==> src/rtl/lsu_ram_master.sv <==
// RV32 load/store initiator for a byte-lane data RAM with a 1-cycle registered read port.
// Optional macro LSU_MISALIGN_SPLIT_EN splits misaligned accesses into two word cycles.
module lsu_ram_master #(
    parameter int ADDR_W = 32
) (
    input  logic              clk,
    input  logic              rst_n,
    input  logic              req_i,
    output logic              ready_o,
    input  logic              we_i,
    input  logic [2:0]        funct3_i,
    input  logic [ADDR_W-1:0] addr_i,
    input  logic [31:0]       wdata_i,
    output logic              rsp_valid_o,
    output logic [31:0]       rsp_data_o,
    output logic              rsp_err_o,
    output logic [3:0]        wr_en_o,
    output logic [ADDR_W-1:0] wr_addr_o,
    output logic [31:0]       wr_data_o,
    output logic              rd_en_o,
    output logic [ADDR_W-1:0] rd_addr_o,
    input  logic [31:0]       rd_data_i,
    output logic [2:0]        dbg_state_o
);

    // Handshake: a request transfers on a rising edge where req_i && ready_o; ready_o is high
    // only in IDLE. rsp_valid_o is a single-cycle pulse with no back-pressure.
`ifdef LSU_MISALIGN_SPLIT_EN
    typedef enum logic [2:0] {
        IDLE   = 3'd0,
        ACC    = 3'd1,
        ACC_HI = 3'd2,
        RESP   = 3'd3,
        ERR    = 3'd4
    } state_t;
`else
    typedef enum logic [2:0] {
        IDLE   = 3'd0,
        ACC    = 3'd1,
        RESP   = 3'd3,
        ERR    = 3'd4
    } state_t;
`endif

    state_t state_q, state_d;

    logic              we_q;
    logic [2:0]        funct3_q;
    logic [1:0]        off_q;
    logic [ADDR_W-1:0] wr_addr_q;
    logic [31:0]       wr_data_q;
    logic [ADDR_W-1:0] rd_addr_q;

    logic              accept;
    logic [1:0]        off_in;
    logic [3:0]        mask_in;
    logic [ADDR_W-1:0] word_addr_in;
    logic              illegal_f3;
    logic              misaligned;
    logic              bad_req;

`ifdef LSU_MISALIGN_SPLIT_EN
    logic [7:0]        strobe_in;
    logic [63:0]       data_in;
    logic              split_in;
    logic [7:0]        strobe_q;
    logic [31:0]       data_hi_q;
    logic [ADDR_W-1:0] addr_hi_q;
    logic              split_q;
    logic [31:0]       buf_q;
    logic [63:0]       rd_dword;
`else
    logic [3:0]        strobe_in;
    logic [31:0]       data_in;
    logic [3:0]        strobe_q;
`endif

    logic [31:0]       rd_shifted;
    logic [31:0]       load_data;

    // Request decode, evaluated against the live inputs in IDLE.
    always_comb begin
        accept       = req_i && (state_q == IDLE);
        off_in       = addr_i[1:0];
        word_addr_in = {addr_i[ADDR_W-1:2], 2'b00};
        case (funct3_i[1:0])
            2'b00:   mask_in = 4'b0001;
            2'b01:   mask_in = 4'b0011;
            default: mask_in = 4'b1111;
        endcase
        illegal_f3 = (funct3_i == 3'b011) || (funct3_i[2:1] == 2'b11) || (we_i && funct3_i[2]);
        misaligned = ((funct3_i[1:0] == 2'b01) && off_in[0]) ||
                     ((funct3_i[1:0] == 2'b10) && (off_in != 2'b00));
`ifdef LSU_MISALIGN_SPLIT_EN
        strobe_in = {4'b0000, mask_in} << off_in;
        data_in   = {32'h0, wdata_i} << {off_in, 3'b000};
        split_in  = |strobe_in[7:4];
        bad_req   = illegal_f3;
`else
        strobe_in = mask_in << off_in;
        data_in   = wdata_i << {off_in, 3'b000};
        bad_req   = illegal_f3 || misaligned;
`endif
    end

    always_ff @(posedge clk or negedge rst_n) begin
        if (!rst_n) begin
            state_q <= IDLE;
        end else begin
            state_q <= state_d;
        end
    end

    always_comb begin
        state_d = state_q;
        case (state_q)
            IDLE: begin
                if (accept) begin
                    state_d = bad_req ? ERR : ACC;
                end
            end
            ACC: begin
`ifdef LSU_MISALIGN_SPLIT_EN
                if (split_q) begin
                    state_d = ACC_HI;
                end else begin
                    state_d = we_q ? IDLE : RESP;
                end
`else
                state_d = we_q ? IDLE : RESP;
`endif
            end
`ifdef LSU_MISALIGN_SPLIT_EN
            ACC_HI:  state_d = we_q ? IDLE : RESP;
`endif
            RESP:    state_d = IDLE;
            ERR:     state_d = IDLE;
            default: state_d = IDLE;
        endcase
    end

    // Request registers and the RAM address/data registers, which only move when used.
    always_ff @(posedge clk or negedge rst_n) begin
        if (!rst_n) begin
            we_q      <= 1'b0;
            funct3_q  <= 3'b000;
            off_q     <= 2'b00;
            strobe_q  <= '0;
            wr_addr_q <= '0;
            wr_data_q <= '0;
            rd_addr_q <= '0;
`ifdef LSU_MISALIGN_SPLIT_EN
            data_hi_q <= '0;
            addr_hi_q <= '0;
            split_q   <= 1'b0;
            buf_q     <= '0;
`endif
        end else begin
            if (accept) begin
                we_q     <= we_i;
                funct3_q <= funct3_i;
                off_q    <= off_in;
                strobe_q <= strobe_in;
`ifdef LSU_MISALIGN_SPLIT_EN
                data_hi_q <= data_in[63:32];
                addr_hi_q <= word_addr_in + ADDR_W'(4);
                split_q   <= split_in && !bad_req;
`endif
                if (!bad_req) begin
                    if (we_i) begin
                        wr_addr_q <= word_addr_in;
                        wr_data_q <= data_in[31:0];
                    end else begin
                        rd_addr_q <= word_addr_in;
                    end
                end
            end
`ifdef LSU_MISALIGN_SPLIT_EN
            if (state_q == ACC && split_q) begin
                if (we_q) begin
                    wr_addr_q <= addr_hi_q;
                    wr_data_q <= data_hi_q;
                end else begin
                    rd_addr_q <= addr_hi_q;
                end
            end
            // Read data for the low word lands while the high word is being addressed.
            if (state_q == ACC_HI && !we_q) begin
                buf_q <= rd_data_i;
            end
`endif
        end
    end

    // Load formatting: shift the addressed bytes down, then truncate and extend.
    always_comb begin
`ifdef LSU_MISALIGN_SPLIT_EN
        rd_dword   = split_q ? {rd_data_i, buf_q} : {32'h0, rd_data_i};
        rd_shifted = 32'(rd_dword >> {off_q, 3'b000});
`else
        rd_shifted = rd_data_i >> {off_q, 3'b000};
`endif
        case (funct3_q[1:0])
            2'b00:   load_data = {{24{!funct3_q[2] && rd_shifted[7]}}, rd_shifted[7:0]};
            2'b01:   load_data = {{16{!funct3_q[2] && rd_shifted[15]}}, rd_shifted[15:0]};
            default: load_data = rd_shifted;
        endcase
    end

    always_comb begin
        ready_o     = (state_q == IDLE);
        rsp_valid_o = 1'b0;
        rsp_err_o   = 1'b0;
        rsp_data_o  = '0;
        wr_en_o     = 4'b0000;
        rd_en_o     = 1'b0;
        case (state_q)
            ACC: begin
                if (we_q) begin
                    wr_en_o = strobe_q[3:0];
                end else begin
                    rd_en_o = 1'b1;
                end
`ifdef LSU_MISALIGN_SPLIT_EN
                rsp_valid_o = we_q && !split_q;
`else
                rsp_valid_o = we_q;
`endif
            end
`ifdef LSU_MISALIGN_SPLIT_EN
            ACC_HI: begin
                if (we_q) begin
                    wr_en_o     = strobe_q[7:4];
                    rsp_valid_o = 1'b1;
                end else begin
                    rd_en_o = 1'b1;
                end
            end
`endif
            RESP: begin
                rsp_valid_o = 1'b1;
                rsp_data_o  = load_data;
            end
            ERR: begin
                rsp_valid_o = 1'b1;
                rsp_err_o   = 1'b1;
            end
            default: ;
        endcase
    end

    assign wr_addr_o   = wr_addr_q;
    assign wr_data_o   = wr_data_q;
    assign rd_addr_o   = rd_addr_q;
    assign dbg_state_o = state_q;

endmodule

==> config.mk <==
export PLATFORM = ihp-sg13g2
export DESIGN_NAME = lsu_ram_master
export DESIGN_NICKNAME = d
export VERILOG_FILES = /design/src/rtl/lsu_ram_master.sv
export SDC_FILE = /design/constraint.sdc
export NUM_CORES = 1
export LEC_CHECK = 0
export ABC_AREA = 1
export BUFFER_PORTS_ARGS = -buffer_cell sg13g2_buf_2
export CAP_MARGIN = 20
export CORE_MARGIN = 24
export CORE_UTILIZATION = 52
export DETAILED_ROUTE_END_ITERATION = 7
export MAX_ROUTING_LAYER = Metal4
export PLACE_DENSITY = 0.88
export SYNTH_ARGS = -nofsm -noshare
export SYNTH_HDL_FRONTEND = slang
export SYNTH_SLANG_ARGS = --single-unit
==> constraint.sdc <==
create_clock -name clk -period 1.3 [get_ports clk]
set_clock_uncertainty 0.15 [all_clocks]
set_input_delay 0.065 -clock clk [delete_from_list [all_inputs] [get_ports clk]]
set_output_delay 0.065 -clock clk [all_outputs]
set_load 0.02 [all_outputs]
==> flow_summary.json, run 1 <==
{
  "startpoint_type": "flop",
  "yosysUniqueCellTypes": 31,
  "drv_fanout": 1,
  "netlist_area_um2": 11320,
  "viasPerCell": 6.252,
  "regToRegSetupSlack_ps": -170,
  "grt_max_degree": 17,
  "final_cell_mix": "255 x buf_2, 180 x nand2_2, 132 x nand2_1",
  "synthCells": 755,
  "clk_pin_slew_worst_paths_ps": 30,
  "start_util_pct": 53.48,
  "synthFlopType": "dfrbpq_1",
  "gr-total-overflow": 0,
  "drive_above_1_share_pct": 47.62,
  "period_minus_slack_ps": 1563,
  "numClockSinks": 105,
  "n_antenna_cell": 0,
  "core_um2": 21170,
  "dr.pass1.iters": 5,
  "worstSetupPathType": "reg -> out",
  "clock_latency_ps": 300,
  "dpl.hpwl_um": 24910,
  "ir_worst_vdd_mv": 22.67,
  "rows": 38,
  "holdCritPathClass": "in -> async",
  "tap_cells": 0,
  "worst-endpoint-required_ps": 1090,
  "timing.rr.start": "dbg_state_o[1]",
  "yosys_warnings": 1,
  "reg2reg_depth": 10,
  "antenna_found_initial": 0,
  "yosys-top-cells-area": "dfrbpq_1 45%, nand2_1 12%, nand2_2 12%, o21ai_1 4.4%, nand3_1 3.2%",
  "grt_pass1_vias": 6833,
  "wl_metal2_um": 21020,
  "wire_per_inst_um": 34.11,
  "worst_pin_slew_ps": 261.6,
  "vias": 7603,
  "clockBufferDepth": 2,
  "drc_errors": 0,
  "gp_congestion": 0.7805,
  "syn_avg_cell_area_um2": 14.99,
  "timing.fmax_mhz": 640.0,
  "worst_setup_path_end_kind": "output pin",
  "powerDensity_nw_per_um2": 919.3,
  "synth_seq_cells": 105,
  "fin_nets": 1306,
  "cts_buffers": 17,
  "critical_path.max_fanout": 4,
  "grt_util_all_layers_pct": 16.69,
  "power_w": 0.01659,
  "die_h_um": 195.5,
  "ctsHtreeMaxLevel": 4,
  "port_buffers": 237,
  "relSlewSlack_pct": 89.57,
  "yosysTopAreaCell": "dfrbpq_1",
  "drt_iter0_drc": 726,
  "hold_violations": 0,
  "ios": 242,
  "violations": "fanout limit, setup timing",
  "drv_cap": 0,
  "maxSlewViolCount": 0,
  "ant_nets": 0,
  "final_core_util_pct": 85.27,
  "whs_ps": 18.68,
  "syn2layout_area_growth_pct": 59.45,
  "synth.yosys.seq_area_share_pct": 45.44,
  "arrival_ps": 1350,
  "wl_metal4_um": 4717,
  "yosys.area.top_type_share_pct": 45.44,
  "wirelength_um": 41480,
  "cellLeakagePower_nw": 432.8,
  "rsz0062_at_grt": "yes",
  "r2r_end": "rd_addr_o[25]",
  "setup_viol": 125,
  "cts_root_buf": "buf_8",
  "cts_tree": "done",
  "layout_setup_ws_ps": -262.6,
  "layout_commonest_cell": "buf_2",
  "wl_metal3_um": 15740,
  "die_x_um": 195.5,
  "finalCritPeriodShare_pct": 120.2,
  "dieArea_um2": 38240,
  "status": "finished with violations",
  "grt_pass1_wl_um": 52210
}
worst max path at each step:
stage / cells past startpoint / start / slack, ps / to
after floorplan: 9 / dbg_state_o[2] / 3 / wr_data_o[16]
after global placement: 8 / addr_i[0] / 20 / rd_addr_o[24]
after detailed placement: 8 / dbg_state_o[0] / -30 / wr_addr_o[3]
after CTS: 8 / off_q[0] / -190 / rsp_data_o[21]
after global routing: 9 / funct3_q[1] / -340 / rsp_data_o[27]
final: 8 / funct3_q[1] / -260 / rsp_data_o[27]
power breakdown:
part / total, W / switching [W] / internal, W
sequential: 0.00717 / 0.000740 / 0.00643
clock: 0.00298 / 0.00105 / 0.00193
combinational: 0.00644 / 0.00354 / 0.00290
total: 0.0166 / 0.00533 / 0.0113
cell type report:
class | count | area, um2
Clock buffer | 25 | 807.4
Clock inverter | 7 | 38.10
Fill cell | 622 | 3117
Inverter | 45 | 297.6
Multi-Input combinational cell | 550 | 5314
Sequential cell | 105 | 5157
Tie cell | 4 | 29.03
Timing Repair Buffer | 480 | 6407
registers in the layout, summed over array words and instances (netlist names):
register,cells
wr_data_o,32
rd_addr_o,30
wr_addr_o,30
strobe_q,4
dbg_state_o,3
funct3_q,3
off_q,2
we_q,1
Yosys cell counts (2+ instances only):
cell type / n
nor2b_1: 23
nor2b_2: 11
buf_1: 18
buf_4: 8
nor2_2: 5
a21oi_1: 38
nand3_1: 40
nand2_1: 189
buf_2: 9
nor2_1: 30
nand2_2: 123
nor3_1: 3
nor4_1: 2
buf_8: 13
nand2b_1: 7
o21ai_1: 55
mux2_1: 7
buf_16: 6
a221oi_1: 8
nand3b_1: 2
dfrbpq_1: 105
a21o_1: 2
inv_1: 43
per-layer routing:
layer,part of all wire [%],track usage (%)
Metal4,11,1.627
Metal3,38,16.99
Metal2,51,31.35
Metal5,0,-
cell families (layout without fill, tap and decap cells):
family	Yosys count	count (layout)	synth area share [%]
buf+inv	99	557	10.24
other cells	1	4	0.06411
simple gates	438	438	34.20
compound gates	105	105	8.927
mux	7	7	1.122
flops	105	105	45.44
worst max-delay path, stage by stage, from the launching register on:
cell and delay [ps]:
dfrbpq_2 190, buf_1 80, nor3_1 110, nand3_1 140
nand2_2 130, buf_1 110, nor2b_2 30, nor2b_1 100
buf_2 140
per-stage QoR:
step           cell area (um2)  setup WS, ps  TNS [ps]  instances
4_1_cts                  16120        -186.7     -5980       1181
2_1_floorplan            11350         3.197         0        758
6_report                 18050        -262.6    -14750       1216
5_1_grt                  18050        -340.7    -22590       1216
3_5_place_dp             13570        -32.97    -249.9       1048
3_3_place_gp             13560         17.98         0       1047
timing repair:
action,4_1_cts,5_1_grt
pin swaps,6,50
endpoints found under the hold margin,99,3
resized for setup,53,203
setup endpoints to repair,82,127
hold buffers,77,1
setup buffers,25,43
(Power assumes the default switching activity.)
==> run 2, diff against run 1 <==
--- a/config.mk
+++ b/config.mk
@@ -8,7 +8,7 @@
 export ABC_AREA = 1
 export BUFFER_PORTS_ARGS = -buffer_cell sg13g2_buf_2
 export CAP_MARGIN = 20
-export CORE_MARGIN = 24
+export CORE_MARGIN = 17
 export CORE_UTILIZATION = 52
 export DETAILED_ROUTE_END_ITERATION = 7
 export MAX_ROUTING_LAYER = Metal4
==> flow_summary.json, run 2 (synthesis gave the netlist of run 1 again) <==
{
  "fin_cells": 1209,
  "grt_pass1_vias": 6693,
  "core_um2": 21100,
  "setup_viol": 124,
  "violations": "fanout limit, setup timing",
  "antenna_found_initial": 0,
  "drc_errors": 0,
  "rows": 38,
  "relSlewSlack_pct": 89.80,
  "maxSlewViolCount": 0,
  "holdCritPathClass": "in -> reg",
  "dp_slack_ps": -9.131,
  "dpl.hpwl_um": 22810,
  "rsz0062_at_grt": "yes",
  "hold_violations": 0,
  "start_util_pct": 53.65,
  "timing.fmax_mhz": 660.7,
  "drv_cap": 0,
  "vias": 7269,
  "worst-endpoint-required_ps": 1090,
  "ir_worst_vdd_mv": 22.05,
  "drive_above_1_share_pct": 48.72,
  "clk_pin_slew_worst_paths_ps": 30,
  "final_cell_mix": "252 x buf_2, 200 x nand2_2, 112 x nand2_1",
  "syn2layout_area_growth_pct": 58.13,
  "fin_setup_tns_ps": -10470,
  "arrival_ps": 1300,
  "cts_buffers": 17,
  "ctsHtreeMaxLevel": 4,
  "whs_ps": 42.96,
  "ant_nets": 0,
  "gp_congestion": 0.7106,
  "cts_tree": "done",
  "cellLeakagePower_nw": 429.7,
  "dp_cells": 1051,
  "register_area_um2": 5157,
  "finalCritPeriodShare_pct": 116.4,
  "grt_max_degree": 17,
  "grt_pass1_wl_um": 48330,
  "drt_iter0_drc": 688,
  "drv_fanout": 1,
  "clockBufferDepth": 2,
  "wirelength_um": 37020,
  "nFillCells": 649,
  "wire_per_inst_um": 30.62,
  "worst_setup_path_end_kind": "output pin",
  "ios": 242,
  "cts_root_buf": "buf_8",
  "worstSetupPathType": "reg -> out",
  "largest_reg_flops": 32,
  "startpoint_type": "flop",
  "dieArea_um2": 32960,
  "die_x_um": 181.5,
  "port_buffers": 237,
  "fin_nets": 1299,
  "grt_util_all_layers_pct": 17.60,
  "clock_latency_ps": 300,
  "worst_pin_slew_ps": 255.8,
  "layout_commonest_cell": "buf_2",
  "n_antenna_cell": 0,
  "die_h_um": 181.5,
  "layout_setup_ws_ps": -213.6,
  "tap_cells": 0,
  "gr-total-overflow": 0,
  "multi_input_area_um2": 5347,
  "powerDensity_nw_per_um2": 928.5,
  "critical_path.max_fanout": 8,
  "dr.pass1.iters": 4,
  "numClockSinks": 105,
  "viasPerCell": 6.012,
  "status": "finished with violations",
  "period_minus_slack_ps": 1514
}
[run 2: changes by cell type in the layout (fill, tap and decap cells not counted), sizes merged]
cell,delta
dlygate4sd3,-5
buf,-2
[run 2: metrics by stage]
| step | utilization [%] | power, W | cell area (um2) |
|---|---|---|---|
| 2_1_floorplan | - | 0.01003 | 11350 |
| 3_3_place_gp | 64.65 | 0.01184 | 13640 |
| 3_5_place_dp | 64.68 | 0.01200 | 13650 |
| 4_1_cts | 76.75 | 0.01552 | 16190 |
| 5_1_grt | 84.85 | 0.01724 | 17900 |
| 6_report | 84.85 | 0.01662 | 17900 |
[run 2: per-layer routing]
metal   up-vias  share of wire [%]  global-route usage, %  routed length (um)
Metal4        0                8.5                 0.2446                3164
Metal3      458                 38                  17.78               14230
Metal1     3372                  -                      -                   -
Metal2     3439                 53                  34.73               19630
Metal5        -                  0                      -                   0
[run 2: final timing paths]
check	from	to	slack, ps	depth (start not counted)
max	funct3_q[1]	rsp_data_o[22]	-210	9
min	addr_i[1]	wr_data_o[8]	40	5
max reg2reg	dbg_state_o[0]	rd_addr_o[27]	-130	11
min reg2reg	wr_addr_o[8]	wr_addr_o[8]	140	2
max in group asynchronous	rst_n	wr_data_o[6]	260	4
min in group asynchronous	rst_n	wr_data_o[28]	370	3
[run 2: layout make-up]
cell class                      count  share of cell area, %
Clock buffer                       25                  4.510
Clock inverter                      7                 0.2129
Inverter                           45                  1.591
Multi-Input combinational cell    550                  29.87
Sequential cell                   105                  28.81
Tie cell                            4                 0.1622
Timing Repair Buffer              473                  34.85
[run 2: power by group]
| group | switching (W) | internal (W) | total, W |
|---|---|---|---|
| Sequential | 0.000750 | 0.00643 | 0.00718 |
| Clock | 0.00103 | 0.00193 | 0.00296 |
| Combinational | 0.00342 | 0.00306 | 0.00648 |
[run 2: timing repair]
item / 4_1_cts / 5_1_grt
hold buffers: 72 / 1
setup buffers: 21 / 39
setup endpoints to repair: 45 / 126
resized for setup: 53 / 189
endpoints found under the hold margin: 104 / 2
pin swaps: 11 / 84
[run 2: worst max-delay path, stage by stage, from the launching register on]
cell and delay, ps:
dfrbpq_2 200, nor2_2 70, inv_1 50, nor2_1 80, nand3_1 140, nand2_2 120
buf_8 110, nor2b_2 30, nor2b_1 70, buf_2 120
==> run 3, diff against run 2 <==
--- a/config.mk
+++ b/config.mk
@@ -5,11 +5,10 @@
 export SDC_FILE = /design/constraint.sdc
 export NUM_CORES = 1
 export LEC_CHECK = 0
-export ABC_AREA = 1
 export BUFFER_PORTS_ARGS = -buffer_cell sg13g2_buf_2
 export CAP_MARGIN = 20
 export CORE_MARGIN = 17
-export CORE_UTILIZATION = 52
+export CORE_UTILIZATION = 50
 export DETAILED_ROUTE_END_ITERATION = 7
 export MAX_ROUTING_LAYER = Metal4
 export PLACE_DENSITY = 0.88
==> flow_summary.json, run 3 <==
{
  "ctsHtreeMaxLevel": 4,
  "n_antenna_cell": 0,
  "ir_worst_vdd_mv": 9.646,
  "timing.fmax_mhz": 657.3,
  "port_buffers": 237,
  "wl_metal3_um": 11540,
  "ant_nets": 0,
  "drc_errors": 0,
  "wl_metal4_um": 2722,
  "ys_top_cells_by_count": "132 x mux2_1, 105 x dfrbpq_1, 44 x a21oi_1",
  "clock_latency_ps": 300,
  "hold_violations": 0,
  "powerDensity_nw_per_um2": 952.6,
  "maxSlewViolCount": 0,
  "cts_buffers": 17,
  "fin_cells": 895,
  "period_minus_slack_ps": 1521,
  "synthCells": 479,
  "wl_metal2_um": 17750,
  "holdCritPathClass": "in -> reg",
  "dr.pass1.iters": 5,
  "top_layer_used": "Metal4",
  "power_w": 0.01503,
  "cts_root_buf": "buf_8",
  "drv_fanout": 1,
  "startpoint_type": "flop",
  "antenna_found_initial": 0,
  "gp_congestion": 0.7465,
  "grt_max_degree": 17,
  "hold_path_depth": 5,
  "clockBufferDepth": 2,
  "viasPerCell": 6.337,
  "wirelength_um": 32010,
  "grt_util_all_layers_pct": 17.24,
  "syn2layout_area_growth_pct": 57.87,
  "yosysUniqueCellTypes": 28,
  "largest_reg_flops": 32,
  "violations": "fanout limit, setup timing",
  "drive_above_1_share_pct": 41.12,
  "setup_viol": 86,
  "fin_nets": 985,
  "cellLeakagePower_nw": 401.3,
  "power.internal_w": 0.01082,
  "pwr-share-seq_pct": 46.7,
  "reg2reg_depth": 8,
  "synth_seq_cells": 105,
  "arrival_ps": 1310,
  "pwr-share-comb_pct": 34.0,
  "die_x_um": 175.4,
  "switchingPower_w": 0.004204,
  "rsz0062_at_grt": "yes",
  "worst_setup_path_end_kind": "output pin",
  "worstSetupPathType": "reg -> out",
  "grt_pass1_vias": 5483,
  "layout_setup_ws_ps": -221.5,
  "p_clk_share_pct": 19.4,
  "synth.yosys.seq_area_share_pct": 51.48,
  "final_cell_mix": "242 x buf_2, 132 x mux2_1, 102 x dfrbpq_1",
  "grt_pass1_wl_um": 43170,
  "drt_iter0_drc": 373,
  "yosys-top-cells-area": "dfrbpq_1 51%, mux2_1 24%, a21oi_1 4.0%, buf_16 2.7%, nand2_1 2.7%",
  "start_util_pct": 52.21,
  "wire_per_inst_um": 35.76,
  "critical_path.max_fanout": 8,
  "core_um2": 19140,
  "worst_pin_slew_ps": 243.1,
  "die_h_um": 175.4,
  "status": "finished with violations",
  "clk_pin_slew_worst_paths_ps": 30,
  "finalCritPeriodShare_pct": 117.0,
  "dieArea_um2": 30750,
  "vias": 5672,
  "synth.most_common_cell": "mux2_1",
  "syn_avg_cell_area_um2": 20.86,
  "cts_tree": "done",
  "gr-total-overflow": 0,
  "tap_cells": 0,
  "yosys_warnings": 1,
  "drv_cap": 0,
  "yosysTopAreaCell": "dfrbpq_1",
  "final_core_util_pct": 82.42,
  "dpl.hpwl_um": 20380,
  "switching_share_pct": 27.98,
  "numClockSinks": 105,
  "rows": 36,
  "relSlewSlack_pct": 90.30,
  "ios": 242,
  "yosys.area.top_type_share_pct": 51.48,
  "netlist_area_um2": 9992,
  "dp_slack_ps": -56.65,
  "worst-endpoint-required_ps": 1090,
  "place_area_um2": 12430,
  "dp_cells": 770,
  "design_area_um2": 15770,
  "layout_commonest_cell": "buf_2",
  "synthFlopType": "dfrbpq_1"
}
-- run 3: cell types whose count changed after synthesis, moves of 8 or more --
cell	delta
mux2_1	+125
nand2_2	-122
and2_1	+14
inv_1	-40
buf_4	-8
o21ai_1	-45
nor2b_2	-11
nor3_1	+9
nor2b_1	-11
nand3_1	-38
nand2_1	-152
-- run 3: power by group through the flow --
stage          sequential (W)  combinational (W)  clock (W)
6_report              0.00701            0.00510    0.00291
3_3_place_gp          0.00694            0.00406          0
2_1_floorplan         0.00756            0.00178          0
4_1_cts               0.00697            0.00460    0.00291
5_1_grt               0.00713            0.00534    0.00307
3_5_place_dp          0.00699            0.00419          0
-- run 3: final timing paths --
kind	startpoint	end	slack, ps
worst max-delay path	off_q[0]	rsp_data_o[18]	-220
worst min-delay path	wdata_i[25]	wr_data_o[25]	10
worst max register to register	dbg_state_o[0]	wr_addr_o[9]	-40
worst min register to register	strobe_q[2]	strobe_q[2]	140
max in group asynchronous	rst_n	wr_data_o[19]	200
min in group asynchronous	rst_n	rd_addr_o[29]	260
-- run 3: critical path, stage by stage, from the launching register on --
cell and delay (ps):
dfrbpq_2 230, buf_2 110, buf_2 150, mux2_1 170
nand2_1 130, a21oi_2 110, buf_2 120
-- run 3: metal layers --
layer | vias to the layer above | track usage [%]
Metal2 | 2740 | 35.32
Metal3 | 348 | 16.20
Metal5 | - | -
Metal4 | 0 | 0.5131
Metal1 | 2584 | -
-- run 3: cells by family after synthesis --
group	count (synthesis)	share of synthesized area [%]
AO/OA/AOI/OAI	66	6.592
XOR/XNOR	1	0.1453
buffers and inverters	41	6.464
flip-flops	105	51.48
multiplexers	133	24.35
other	1	0.07263
AND/OR/NAND/NOR	132	10.90
-- run 3: final cells by class --
cell class / instances / area (um2)
clock buffer: 25 / 807.4
clock inverter: 7 / 38.10
fill: 619 / 3364
inverter: 3 / 19.96
multi-input combinational: 332 / 4416
sequential: 105 / 5149
tie: 4 / 29.03
timing repair buffer: 419 / 5314
-- run 3: through the flow --
stage               hold WS, ps  setup TNS (ps)
global placement          110.0          -247.4
finish                    14.57           -6348
global route              21.00          -12540
CTS                       9.096           -3551
detailed placement        115.6          -798.2
floorplan                 12.01           -9383
-- run 3: timing repair --
item,in CTS,in global routing
gates cloned,0,0
hold endpoints to repair,107,0
setup endpoints to repair,69,121
gates resized for setup,68,79
pin swaps,15,23
setup buffers,14,22
hold buffers,60,0
